[src/rtl/core_seq_ctrl_if.sv]
// Memory-side handshakes of the RV32I sequencer: instruction and data request/grant/response.
// Latency: none, wires only.
// Backpressure: requests are held by the master until the slave raises gnt.
interface core_seq_ctrl_if;
  logic imem_req;
  logic imem_gnt;
  logic imem_rvalid;
  logic dmem_req;
  logic dmem_we;
  logic dmem_gnt;
  logic dmem_rvalid;

  modport master (
    output imem_req,
    input  imem_gnt,
    input  imem_rvalid,
    output dmem_req,
    output dmem_we,
    input  dmem_gnt,
    input  dmem_rvalid
  );

  modport slave (
    input  imem_req,
    output imem_gnt,
    output imem_rvalid,
    input  dmem_req,
    input  dmem_we,
    output dmem_gnt,
    output dmem_rvalid
  );
endinterface

[src/rtl/core_seq_ctrl.sv]
// Multi-cycle RV32I sequencer: FETCH/IWAIT/DECODE/EXEC/MEM/MWAIT/WB with halt, error code, retire count.
// Latency: ALU 5, branch 4, load 7, store 6 cycles with zero-wait memory.
// Backpressure: requests are held until gnt; a response wait longer than TIMEOUT cycles traps to HALT.
module core_seq_ctrl #(
  parameter int CNT_W   = 32,
  parameter int TIMEOUT = 64,
  parameter int TO_W    = 7
) (
  input  logic                 clk,
  input  logic                 rst_n,
  input  logic                 run,
  core_seq_ctrl_if.master      mem,
  output logic                 ir_we,
  input  logic                 is_load,
  input  logic                 is_store,
  input  logic                 is_branch,
  input  logic                 is_jump,
  input  logic                 is_illegal,
  input  logic                 br_taken,
  output logic                 pc_we,
  output logic                 pc_sel,
  output logic                 rf_we,
  output logic                 halted,
  output logic [1:0]           err_code,
  output logic [CNT_W-1:0]     retired
);

  typedef enum logic [3:0] {
    IDLE   = 4'd0,
    FETCH  = 4'd1,
    IWAIT  = 4'd2,
    DECODE = 4'd3,
    EXEC   = 4'd4,
    MEM    = 4'd5,
    MWAIT  = 4'd6,
    WB     = 4'd7,
    HALT   = 4'd8
  } state_t;

  localparam logic [1:0] ERR_ILL  = 2'b01;
  localparam logic [1:0] ERR_IMEM = 2'b10;
  localparam logic [1:0] ERR_DMEM = 2'b11;

  state_t          state;
  logic [TO_W-1:0] to_cnt;
  logic            is_mem;
  logic            to_hit;
  logic            retire;
  state_t          after_retire;

  assign is_mem       = is_load | is_store;
  // Last waiting cycle: no response by now means the bus has hung.
  assign to_hit       = (to_cnt == TO_W'(TIMEOUT - 1));
  assign retire       = ((state == EXEC) && !is_mem && is_branch) ||
                        ((state == MWAIT) && mem.dmem_rvalid && is_store) ||
                        (state == WB);
  // A dropped run only takes effect at the retire point, never mid-instruction.
  assign after_retire = run ? FETCH : IDLE;

  // Strobes decode straight off the state flop, qualified only by same-cycle class/response inputs.
  assign mem.imem_req = (state == FETCH);
  assign mem.dmem_req = (state == MEM);
  assign mem.dmem_we  = (state == MEM) && is_store;
  assign ir_we        = (state == IWAIT) && mem.imem_rvalid;
  assign rf_we        = (state == WB);
  assign pc_we        = retire;
  assign pc_sel       = ((state == EXEC) && !is_mem && is_branch && br_taken) ||
                        ((state == WB) && is_jump);
  assign halted       = (state == HALT);

  // Sequencer state, timeout counter, sticky error code and retire counter.
  always_ff @(posedge clk or negedge rst_n) begin
    if (!rst_n) begin
      state    <= IDLE;
      to_cnt   <= '0;
      err_code <= 2'b00;
      retired  <= '0;
    end else begin
      if (retire) begin
        retired <= retired + CNT_W'(1);
      end
      case (state)
        IDLE: begin
          if (run) state <= FETCH;
        end
        FETCH: begin
          if (mem.imem_gnt) begin
            state  <= IWAIT;
            to_cnt <= '0;
          end
        end
        IWAIT: begin
          if (mem.imem_rvalid) begin
            state <= DECODE;
          end else if (to_hit) begin
            state    <= HALT;
            err_code <= ERR_IMEM;
          end else begin
            to_cnt <= to_cnt + TO_W'(1);
          end
        end
        DECODE: begin
          if (is_illegal) begin
            state    <= HALT;
            err_code <= ERR_ILL;
          end else begin
            state <= EXEC;
          end
        end
        EXEC: begin
          if (is_mem)         state <= MEM;
          else if (is_branch) state <= after_retire;
          else                state <= WB;
        end
        MEM: begin
          if (mem.dmem_gnt) begin
            state  <= MWAIT;
            to_cnt <= '0;
          end
        end
        MWAIT: begin
          if (mem.dmem_rvalid) begin
            state <= is_store ? after_retire : WB;
          end else if (to_hit) begin
            state    <= HALT;
            err_code <= ERR_DMEM;
          end else begin
            to_cnt <= to_cnt + TO_W'(1);
          end
        end
        WB:      state <= after_retire;
        HALT:    state <= HALT;
        default: state <= IDLE;
      endcase
    end
  end

endmodule

[src/flat_wrapper.sv]
// flat-port wrapper written by rule: the top's interface ports become plain ports
module core_seq_ctrl_flat 
#(
  parameter int CNT_W   = 32,
  parameter int TIMEOUT = 64,
  parameter int TO_W    = 7
)
  (clk, rst_n, run, ir_we, is_load, is_store, is_branch, is_jump, is_illegal, br_taken, pc_we, pc_sel, rf_we, halted, err_code, retired, mem_imem_req, mem_imem_gnt, mem_imem_rvalid, mem_dmem_req, mem_dmem_we, mem_dmem_gnt, mem_dmem_rvalid);
  core_seq_ctrl_if mem_i ();
  input  logic clk;
  input  logic rst_n;
  input  logic run;
  output logic ir_we;
  input  logic is_load;
  input  logic is_store;
  input  logic is_branch;
  input  logic is_jump;
  input  logic is_illegal;
  input  logic br_taken;
  output logic pc_we;
  output logic pc_sel;
  output logic rf_we;
  output logic halted;
  output logic [1:0] err_code;
  output logic [CNT_W-1:0] retired;
  output wire logic [$bits(mem_i.imem_req)-1:0] mem_imem_req;
  input wire logic [$bits(mem_i.imem_gnt)-1:0] mem_imem_gnt;
  input wire logic [$bits(mem_i.imem_rvalid)-1:0] mem_imem_rvalid;
  output wire logic [$bits(mem_i.dmem_req)-1:0] mem_dmem_req;
  output wire logic [$bits(mem_i.dmem_we)-1:0] mem_dmem_we;
  input wire logic [$bits(mem_i.dmem_gnt)-1:0] mem_dmem_gnt;
  input wire logic [$bits(mem_i.dmem_rvalid)-1:0] mem_dmem_rvalid;
  assign mem_imem_req = mem_i.imem_req;
  assign mem_i.imem_gnt = mem_imem_gnt;
  assign mem_i.imem_rvalid = mem_imem_rvalid;
  assign mem_dmem_req = mem_i.dmem_req;
  assign mem_dmem_we = mem_i.dmem_we;
  assign mem_i.dmem_gnt = mem_dmem_gnt;
  assign mem_i.dmem_rvalid = mem_dmem_rvalid;
  core_seq_ctrl #(.CNT_W(CNT_W), .TIMEOUT(TIMEOUT), .TO_W(TO_W)) u_core (.clk(clk), .rst_n(rst_n), .run(run), .mem(mem_i), .ir_we(ir_we), .is_load(is_load), .is_store(is_store), .is_branch(is_branch), .is_jump(is_jump), .is_illegal(is_illegal), .br_taken(br_taken), .pc_we(pc_we), .pc_sel(pc_sel), .rf_we(rf_we), .halted(halted), .err_code(err_code), .retired(retired));
endmodule
[config.mk]
export PLATFORM = asap7
export DESIGN_NAME = core_seq_ctrl_flat
export DESIGN_NICKNAME = d
export VERILOG_FILES = /design/src/rtl/core_seq_ctrl_if.sv /design/src/rtl/core_seq_ctrl.sv /design/src/flat_wrapper.sv
export SDC_FILE = /design/constraint.sdc
export NUM_CORES = 1
export LEC_CHECK = 0
export ABC_AREA = 1
export BUFFER_PORTS_ARGS = -buffer_cell BUFx4_ASAP7_75t_R
export CAP_MARGIN = 10
export CORE_MARGIN = 1.2
export CORE_UTILIZATION = 30
export CORNER = BC
export DETAILED_ROUTE_END_ITERATION = 8
export GPL_TIMING_DRIVEN = 0
export HOLD_SLACK_MARGIN = 2.0
export PLACE_DENSITY_LB_ADDON = 0.15
export SLEW_MARGIN = 30
export SYNTH_ARGS = -nofsm -noshare
export SYNTH_HDL_FRONTEND = slang
export SYNTH_SLANG_ARGS = --single-unit
export TNS_END_PERCENT = 20
[constraint.sdc]
# times in ps, capacitances in fF
create_clock -name clk -period 200 [get_ports clk]
set_clock_uncertainty 15 [all_clocks]
set_input_delay 40 -clock clk [delete_from_list [all_inputs] [get_ports clk]]
set_output_delay 40 -clock clk [all_outputs]
set_load 2 [all_outputs]
==> results.md, run 1 <==
- Placer Congestion: 0.541
- Max_slew headroom: 0.686
- Fillers: 875
- Critical path startpoint category: flip-flop
- Top Ports: 55
- Vias/cell: 5.68
- Outcome: finished, violations left
- Sequential fraction of the synthesis area: 0.344
- Max-Cap Viols: 0
- Syn_area_per_cell: 0.129 µm²
- Largest net degree at the start of global routing: 46
- Clock sink count: 45
- RSZ-0062 raised after global routing: true
- Later-pin clock latency in the skew report: 44 ps
- Clock tree buffer depth: 2
- Setup violations, final: 52
- Fin. Hold Viols: 0
- Area of the multi-input gates: 30.1 µm²
- Final Total Pwr: 1.96 mW
- Crit. End Element: primary output
- Chip height: 15.3 µm
- FF/Latch Area: 17.1 µm²
- Fmax: 3.94 GHz
- Synth unique cells: 32
- Final WS setup: -54.0 ps
- Slowest CP cell: DFFASRHQNx1
- TritonCTS Buffers: 5
- Number of port buffers: 54
- Initial Util: 0.306
- Commonest non-fill, non-tap cell in the layout: NAND2x1
- CP Max Fanout: 4
- Worst-margin pin slew: 101 ps
- Worst EP arrival: 199 ps
- First DRT Iteration DRCs: 37
- Core area: 162 µm²
- Post-Route WL: 1.06 mm
- Min-delay worst type: in -> async
- Leakage power: 41.7 nW
- Overflow after GRT: 0
- Total vias in the final route: 3516
- Failing checks: negative setup slack
- CTS H-Tree Depth: 2
- # rows: 47
- Synthesized flop and latch total: 45
- DR DRC count: 0
- Pre-Repair DR Iteration Count: 4
- First-pass GRT wire length: 1.69 mm
- Antenna cells: 0
- Routed len/inst: 1.71 µm
- Die X-Extent: 15.3 µm
- Clock slew at reported path FFs: 20 ps
- Synth-to-Final Area Change: 33.4%
- Net count, final: 539
- Final Cycle Share: 1.27
- Vias in the first global route: 3392
- Commonest non-fill, non-tap cells in the layout: NAND2x1 (57), NOR2x1 (53), INVx1 (52)
- Die ar.: 233 µm²
- Crit Path Class: reg -> out
- Routed Antenna Nets: 0
- Share of cells above drive strength 1: 0.352
- Synth Cell Area: 49.6 µm²
- Root Buffer: BUFx4
- Ys Warns: 1
- GRT Total Usage: 0.0583
- Maximum vdd ir drop: 6240 µV
- Cells along the critical path: BUFx3 -> AND2x4 -> AND2x4 -> AOI21x1 -> NAND2x2 -> BUFx6f -> BUFx6f
- Synthesized instance count: 384
- PD cells: 29700 nW/µm²
- Fin. max-slew vios: 0
- CP peak stage delay: 55 ps
- Post-DP HPWL: 808 µm
- Period minus WS final: 254 ps
- Critical path required time: 145 ps
- CTS tree: built
- Aggregate negative setup slack: -1126 ps
## power by group
group          internal, mW  switching (mW)  total, mW
clock network        0.0940           0.109      0.203
registers             0.404           0.105      0.509
logic                 0.605           0.646       1.25
## per-layer routing
metal,vias up,track usage,routed length (µm)
M6,0,0,0
M5,0,0.0184,40
M4,41,0.0205,55
M3,106,0.111,506
M7,-,0,0
M1,1409,-,-
M2,1960,0.134,453
## logic make-up (layout without fill, tap and decap cells)
| logic type | Yosys count | count (layout) | synth area share |
|---|---|---|---|
| xor+xnor | 27 | 27 | 0.0887 |
| simple gates | 184 | 184 | 0.368 |
| buf+inv | 72 | 169 | 0.0738 |
| flops | 45 | 45 | 0.344 |
| compound gates | 55 | 55 | 0.125 |
| other cells | 1 | 45 | 0.000882 |
## through the flow
step | hold slack, ps | setup slack (ps) | std cells | cell area, µm² | util
floorplan | 8.10 | -23.7 | 428 | 51.7 | -
global placement | 21.6 | -59.9 | 576 | 60.0 | 0.369
CTS | 5.14 | -58.4 | 608 | 64.3 | 0.396
global route | 5.60 | -62.1 | 619 | 66.2 | 0.408
detailed placement | 21.3 | -61.0 | 576 | 60.0 | 0.369
finish | 3.86 | -54.0 | 619 | 66.2 | 0.408
## worst max-delay path: cells and delay by family, from the launching register on
family,cells,cell delay (ps)
simple gates,3,42
compound gates,1,12
flops,1,55
buf+inv,3,44
## what timing repair did
item                                   CTS  global route
setup endpoints to repair               51            61
hold buffers                             1             0
endpoints found under the hold margin   34             0
resized for setup                       37            23
cloned                                   0             0
setup buffers                           25            12
pin swaps                               15            11
## cells in the mapped netlist (all sizes together)
cell	count	share of area
AOI21	12	0.028
TIEHI	1	0.00088
AO21	10	0.018
AO22	1	0.0026
NOR3	5	0.016
OR3	1	0.0018
AOI211	1	0.0035
XOR2	27	0.089
AND4	1	0.0021
DFFASRHQN	45	0.34
AO32	1	0.0024
OR4	2	0.0041
NAND3	13	0.042
OR5	2	0.0047
NOR2	61	0.11
NAND2	68	0.13
AOI22	1	0.0029
BUF	6	0.014
AND3	13	0.023
INV	66	0.060
AND2	18	0.035
OAI21	26	0.061
OA21	3	0.0062
## worst paths after layout
| path | from | cells past startpoint | to | slack [ps] |
|---|---|---|---|---|
| hold / removal | rst_n | 2 | u_core.retired[25] | 4 |
| max in group asynchronous | rst_n | 2 | u_core.retired[6] | 137 |
| hold reg to reg | u_core.to_cnt[6] | 1 | u_core.to_cnt[6] | 21 |
| setup / recovery | u_core.state[0] | 7 | pc_we | -54 |
| setup reg to reg | u_core.state[0] | 8 | u_core.retired[18] | -27 |
| min in group clk | is_illegal | 3 | u_core.err_code[1] | 12 |
## area by class of cell
| class | instances | area share |
|---|---|---|
| tie cells | 45 | 0.0297 |
| inverters | 66 | 0.0484 |
| repair buffers | 92 | 0.143 |
| plain buffers | 5 | 0.0134 |
| clock buffers | 6 | 0.0112 |
| multi-input cells | 266 | 0.455 |
| well taps | 94 | 0.0414 |
| flip-flops and latches | 45 | 0.258 |
## registers in the layout (all words and copies together) (netlist names)
name,count
u_core.to_cnt,7
u_core.state,4
u_core.err_code,2
u_core.retired,32
(Power assumes the default switching activity.)
==> inputs of run 2 (changes only) <==
--- a/config.mk
+++ b/config.mk
@@ -13,7 +13,7 @@
 export CORNER = BC
 export DETAILED_ROUTE_END_ITERATION = 8
 export GPL_TIMING_DRIVEN = 0
-export HOLD_SLACK_MARGIN = 2.0
+export HOLD_SLACK_MARGIN = 15.0
 export PLACE_DENSITY_LB_ADDON = 0.15
 export SLEW_MARGIN = 30
 export SYNTH_ARGS = -nofsm -noshare
==> results.md, run 2 (synthesis gave the netlist of run 1 again) <==
- Outcome: finished, violations left (unchanged)
- Failing checks: negative setup slack (unchanged)
- Max FFs per register: 32 (unchanged)
- RSZ-0062 raised after global routing: true (unchanged)
- Total vias in the final route: 3543 (was 3516)
- Antenna cells: 0 (unchanged)
- Flop pwr share: 0.259 (about the same)
- Vias/cell: 5.70 (was 5.68)
- Number of port buffers: 54 (unchanged)
- Pre-Repair DR Iteration Count: 4 (unchanged)
- Top Ports: 55 (unchanged)
- Clock tree buffer depth: 2 (unchanged)
- End of the worst register-to-register path: u_core.retired[18] (unchanged)
- Post-DP HPWL: 808 µm (unchanged)
- Die X-Extent: 15.3 µm (unchanged)
- Worst r2r src: u_core.state[0] (unchanged)
- CTS H-Tree Depth: 2 (unchanged)
- Worst-margin pin slew: 158 ps (was 101 ps)
- Later-pin clock latency in the skew report: 44 ps (about the same)
- Max-Cap Viols: 0 (unchanged)
- Critical path required time: 145 ps (about the same)
- Largest regs: u_core.retired (32), u_core.to_cnt (7), u_core.state (4) (unchanged)
- Leakage power: 41.8 nW (was 41.7 nW)
- Final WS setup: -53.8 ps (was -54.0 ps)
- Routed Antenna Nets: 0 (unchanged)
- GRT Total Usage: 0.0584 (was 0.0583)
- Clock slew at reported path FFs: 18 ps (was 20 ps)
- Setup violations, final: 52 (unchanged)
- Switching share of power: 0.438 (about the same)
- Placed Area: 60.0 µm² (unchanged)
- Clock sink count: 45 (unchanged)
- Vias in the first global route: 3420 (was 3392)
- Routed len/inst: 1.70 µm (was 1.71 µm)
- CP peak stage delay: 55 ps (about the same)
- Final Cycle Share: 1.27 (about the same)
- Post-route cell area: 66.4 µm² (was 66.2 µm²)
- Period minus WS final: 254 ps (about the same)
- R2r worst-path depth: 8 (unchanged)
- Cells along the critical path: BUFx3 -> AND2x4 -> AND2x4 -> AOI21x1 -> NAND2x2 -> BUFx6f -> BUFx6f (unchanged)
- Overflow after GRT: 0 (unchanged)
- Pre-CTS setup slack: -61.0 ps (unchanged)
- Largest net degree at the start of global routing: 46 (unchanged)
- First DRT Iteration DRCs: 28 (was 37)
- Critical path buffers and inverters: 3 (unchanged)
- TritonCTS Buffers: 5 (unchanged)
- Routed wire length on M3: 505 µm (was 506 µm)
- Worst EP arrival: 199 ps (about the same)
- Net count, final: 542 (was 539)
- Slowest CP cell: DFFASRHQNx1 (unchanged)
- R2R setup slack: -27 ps (about the same)
- Switch Pwr: 860 µW (was 861 µW)
- Post-Route WL: 1.06 mm (unchanged)
- Chip height: 15.3 µm (unchanged)
- First-pass GRT wire length: 1.70 mm (was 1.69 mm)
- Fin. Hold Viols: 0 (unchanged)
- Commonest non-fill, non-tap cell in the layout: NAND2x1 (unchanged)
- Commonest non-fill, non-tap cells in the layout: NAND2x1 (57), NOR2x1 (53), INVx1 (52) (unchanged)
- Maximum vdd ir drop: 6230 µV (was 6240 µV)
- Int Power: 1.10 mW (about the same)
- Top reg by flops: u_core.retired (unchanged)
- PD cells: 29600 nW/µm² (was 29700 nW/µm²)
- Share of cells above drive strength 1: 0.356 (was 0.352)
- CTS tree: built (unchanged)
- Min-delay worst type: in -> reg (was in -> async)
- Fmax: 3.94 GHz (about the same)
- Fin. max-slew vios: 0 (unchanged)
- Hold Path Stages: 5
- DRT M2 WL: 448 µm (was 453 µm)
- Combinational share of power: 0.637 (about the same)
- FF/Latch Area: 17.1 µm² (unchanged)
- Worst Hold Path EP: u_core.state[0]
- Critical path startpoint category: flip-flop (unchanged)
- Core area: 162 µm² (unchanged)
- Die ar.: 233 µm² (unchanged)
- Synth-to-Final Area Change: 33.9% (was 33.4%)
- Crit Path Class: reg -> out (unchanged)
- Clk pwr share: 0.103 (about the same)
- # rows: 47 (unchanged)
- DR DRC count: 0 (unchanged)
- Placer Congestion: 0.541 (unchanged)
- Max_slew headroom: 0.506 (was 0.686)
- Crit. End Element: primary output (unchanged)
- M4 WL post-DR: 61 µm (was 55 µm)
- Fillers: 879 (was 875)
- Initial Util: 0.306 (unchanged)
- Worst hold start: run
- Area of the multi-input gates: 30.1 µm² (unchanged)
- Root Buffer: BUFx4 (unchanged)
- Largest delay share family, worst path: flip-flops (unchanged)
- Final Total Pwr: 1.96 mW (about the same)
- CP Max Fanout: 4 (unchanged)
==> run 2: changes by cell type in the layout (fill, tap and decap cells not counted) <==
cell,previous run,this run
BUFx2,2,5
==> run 2: tightest hold or removal path, delay by kind of cell <==
family          cells  cell delay [ps]
compound gates      3               23
buf+inv             2               24
==> run 2: worst max path at each step <==
stage                          startpoint           endpoint  cells after the start
after floorplan           u_core.state[0]  u_core.retired[8]                      9
after global placement    u_core.state[0]              pc_we                      8
after detailed placement  u_core.state[0]              pc_we                      8
after CTS                 u_core.state[0]              pc_we                      8
after global routing      u_core.state[0]              pc_we                      8
final                     u_core.state[0]              pc_we                      7
==> run 2: power groups by stage <==
| stage | clock network [mW] | logic, mW | registers (mW) |
|---|---|---|---|
| 2_1_floorplan | 0 | 0.780 | 0.506 |
| 3_3_place_gp | 0 | 0.992 | 0.518 |
| 3_5_place_dp | 0 | 0.995 | 0.518 |
| 4_1_cts | 0.211 | 1.19 | 0.508 |
| 5_1_grt | 0.219 | 1.31 | 0.517 |
| 6_report | 0.203 | 1.25 | 0.509 |
==> run 2: area by class of cell <==
type	instances	area share
Inverter	66	0.0483
Sequential cell	45	0.257
Timing Repair Buffer	95	0.146
Buffer	5	0.0134
Tap cell	94	0.0413
Tie cell	45	0.0296
Clock buffer	6	0.0112
Multi-Input combinational cell	266	0.454
==> run 2: metal layers <==
metal / GRT usage / part of all wire / vias to the layer above
M1: - / - / 1416
M4: 0.0205 / 0.058 / 42
M5: 0.0184 / 0.038 / 0
M3: 0.112 / 0.48 / 112
M7: 0 / 0 / -
M2: 0.134 / 0.42 / 1973
M6: 0 / 0 / 0
==> run 2: repair_timing <==
item,in CTS,in global routing
setup endpoints to repair,51,61
hold buffers,4,0
resized for setup,37,23
endpoints found under the hold margin,47,0
setup buffers,25,12
pin swaps,15,11
==> run 2: metrics by stage <==
step | std cells | hold WS [ps] | setup TNS [ps] | utilization
after floorplan | 428 | 8.10 | -678 | -
after global placement | 576 | 21.6 | -1431 | 0.369
after detailed placement | 576 | 21.3 | -1449 | 0.369
after CTS | 611 | 15.2 | -1173 | 0.397
after global routing | 622 | 15.1 | -1455 | 0.409
final | 622 | 16.0 | -1113 | 0.409
==> inputs of run 3 (changes only) <==
--- a/config.mk
+++ b/config.mk
@@ -12,7 +12,6 @@
 export CORE_UTILIZATION = 30
 export CORNER = BC
 export DETAILED_ROUTE_END_ITERATION = 8
-export GPL_TIMING_DRIVEN = 0
 export HOLD_SLACK_MARGIN = 15.0
 export PLACE_DENSITY_LB_ADDON = 0.15
 export SLEW_MARGIN = 30
==> results.md, run 3 (synthesis gave the netlist of run 1 again) <==
- Outcome: finished, violations left (unchanged)
- Failing checks: negative setup slack (unchanged)
- Vias in the first global route: 3718 (was 3420)
- Final Cycle Share: 1.22 (was 1.27)
- R2R setup slack: -28 ps (was -27 ps)
- Overflow after GRT: 0 (unchanged)
- End of the worst register-to-register path: u_core.to_cnt[2] (was u_core.retired[18])
- Final Total Pwr: 2.05 mW (was 1.96 mW)
- DR DRC count: 0 (unchanged)
- TritonCTS Buffers: 5 (unchanged)
- Total vias in the final route: 3727 (was 3543)
- GRT Total Usage: 0.0609 (was 0.0584)
- Top Ports: 55 (unchanged)
- Die ar.: 233 µm² (unchanged)
- First DRT Iteration DRCs: 47 (was 28)
- Crit. End Element: primary output (unchanged)
- Antenna cells: 0 (unchanged)
- Fin. Hold Viols: 0 (unchanged)
- First-pass GRT wire length: 1.77 mm (was 1.70 mm)
- Share of cells above drive strength 1: 0.419 (was 0.356)
- Commonest non-fill, non-tap cells in the layout: BUFx3 (84), NAND2x1 (59), NOR2x1 (57) (was NAND2x1 (57), NOR2x1 (53), INVx1 (52))
- Slowest CP cell: DFFASRHQNx1 (unchanged)
- Maximum vdd ir drop: 6350 µV (was 6230 µV)
- Fmax: 4.10 GHz (was 3.94 GHz)
- Pre-CTS setup slack: -12.8 ps (was -61.0 ps)
- Final WS setup: -44.0 ps (was -53.8 ps)
- Synth-to-Final Area Change: 42.8% (was 33.9%)
- Critical path required time: 145 ps (about the same)
- Root Buffer: BUFx4 (unchanged)
- Largest net degree at the start of global routing: 46 (unchanged)
- Core area: 162 µm² (unchanged)
- Largest delay share family, worst path: flip-flops (unchanged)
- Worst hold start: is_illegal (was run)
- Fin. max-slew vios: 0 (unchanged)
- Hold Path Stages: 4 (was 5)
- Min-delay worst type: in -> reg (unchanged)
- Die X-Extent: 15.3 µm (unchanged)
- Cells along the critical path: INVx3 -> NOR2x2 -> AND2x4 -> BUFx6f -> AO32x1 -> BUFx4f (was BUFx3 -> AND2x4 -> AND2x4 -> AOI21x1 -> NAND2x2 -> BUFx6f -> BUFx6f)
- Max FFs per register: 32 (unchanged)
- Worst EP arrival: 189 ps (was 199 ps)
- Finished Layout Cells: 679 (was 622)
- Clock slew at reported path FFs: 21 ps (was 18 ps)
- Routed Antenna Nets: 0 (unchanged)
- Post-route cell area: 70.8 µm² (was 66.4 µm²)
- Post-DP HPWL: 892 µm (was 808 µm)
- RSZ-0062 raised after global routing: true (unchanged)
- Chip height: 15.3 µm (unchanged)
- CP peak stage delay: 51 ps (was 55 ps)
- Net count, final: 597 (was 542)
- Initial Util: 0.306 (unchanged)
- Placer Congestion: 0.556 (was 0.541)
- Worst Hold Path EP: u_core.err_code[1] (was u_core.state[0])
- Period minus WS final: 244 ps (was 254 ps)
- Number of port buffers: 54 (unchanged)
- CTS tree: built (unchanged)
- Worst-margin pin slew: 165 ps (was 158 ps)
- # rows: 47 (unchanged)
- R2r worst-path depth: 11 (was 8)
- Vias/cell: 5.49 (was 5.70)
- Worst r2r src: u_core.state[1] (was u_core.state[0])
- Commonest non-fill, non-tap cell in the layout: BUFx3 (was NAND2x1)
- Crit Path Class: reg -> out (unchanged)
- Leakage power: 47.0 nW (was 41.8 nW)
- Post-Route WL: 1.12 mm (was 1.06 mm)
- Routed len/inst: 1.65 µm (was 1.70 µm)
- Critical path buffers and inverters: 3 (unchanged)
- Pre-Repair DR Iteration Count: 5 (was 4)
- Max_slew headroom: 0.486 (was 0.506)
- CTS H-Tree Depth: 2 (unchanged)
- Clock sink count: 45 (unchanged)
- Clock tree buffer depth: 2 (unchanged)
- PD cells: 29000 nW/µm² (was 29600 nW/µm²)
- Placed Area: 66.4 µm² (was 60.0 µm²)
- Critical path startpoint category: flip-flop (unchanged)
- CP Max Fanout: 4 (unchanged)
- Post-placement cell count: 649 (was 576)
- Largest regs: u_core.retired (32), u_core.to_cnt (7), u_core.state (4) (unchanged)
- Top reg by flops: u_core.retired (unchanged)
- Setup violations, final: 51 (was 52)
- Max-Cap Viols: 0 (unchanged)
- Later-pin clock latency in the skew report: 45 ps (was 44 ps)
run 3: changes by cell type in the layout (fill, tap and decap cells not counted), sizes merged:
cell / previous run / this run
INV: 66 / 69
BUF: 106 / 160
run 3: per-stage QoR:
stage	hold slack (ps)	utilization	setup TNS, ps
floorplan	8.10	-	-678
global placement	21.1	0.409	-145
detailed placement	21.1	0.409	-212
CTS	19.7	0.430	-926
global route	20.3	0.436	-1293
finish	20.8	0.436	-943
run 3: worst reg2reg max path, delay by kind of cell, from the launching register on:
kind	cells	stage delay, ps
AO/OA/AOI/OAI	2	28
buffers and inverters	5	72
flip-flops	1	57
AND/OR/NAND/NOR	4	46
run 3: where the power goes:
group          switching (mW)  leakage (nW)  total [mW]  internal (mW)
Clock                   0.127         0.576       0.197         0.0704
Sequential             0.0939          5.13       0.497          0.403
Combinational           0.671          41.3        1.36          0.688
run 3: how the worst max path moves through the flow:
stage                     from                  to  cells past startpoint
6_report       u_core.state[3]              pc_sel                      6
5_1_grt        u_core.state[0]               pc_we                      7
4_1_cts        u_core.state[1]              pc_sel                      5
3_5_place_dp   u_core.state[0]  u_core.retired[18]                      9
3_3_place_gp   u_core.state[1]  u_core.retired[18]                      7
2_1_floorplan  u_core.state[0]   u_core.retired[8]                      9
run 3: area by class of cell:
class                      count  area, µm²
clock buffer                   5      0.510
clock inverter                 3      0.262
fill                         875       91.6
inverter                      66       3.34
multi-input combinational    266       29.4
sequential                    45       17.1
tap                           94       2.74
tie                           45       1.97
timing repair buffer         155       15.6
run 3: timing repair:
item                                   in CTS  in global routing
pin swaps                                  11                  6
hold buffers                                5                  0
setup endpoints to repair                  60                 69
cloned                                      1                  0
endpoints found under the hold margin      48                  0
setup buffers                              12                  4
resized for setup                          43                 25
run 3: layer usage:
metal | global-route usage | wire [µm] | vias to the layer above
M1 | - | - | 1529
M6 | 0 | 0 | 0
M5 | 0.0187 | 41 | 0
M3 | 0.119 | 529 | 128
M7 | 0 | 0 | -
M2 | 0.139 | 484 | 2028
M4 | 0.0204 | 65 | 42
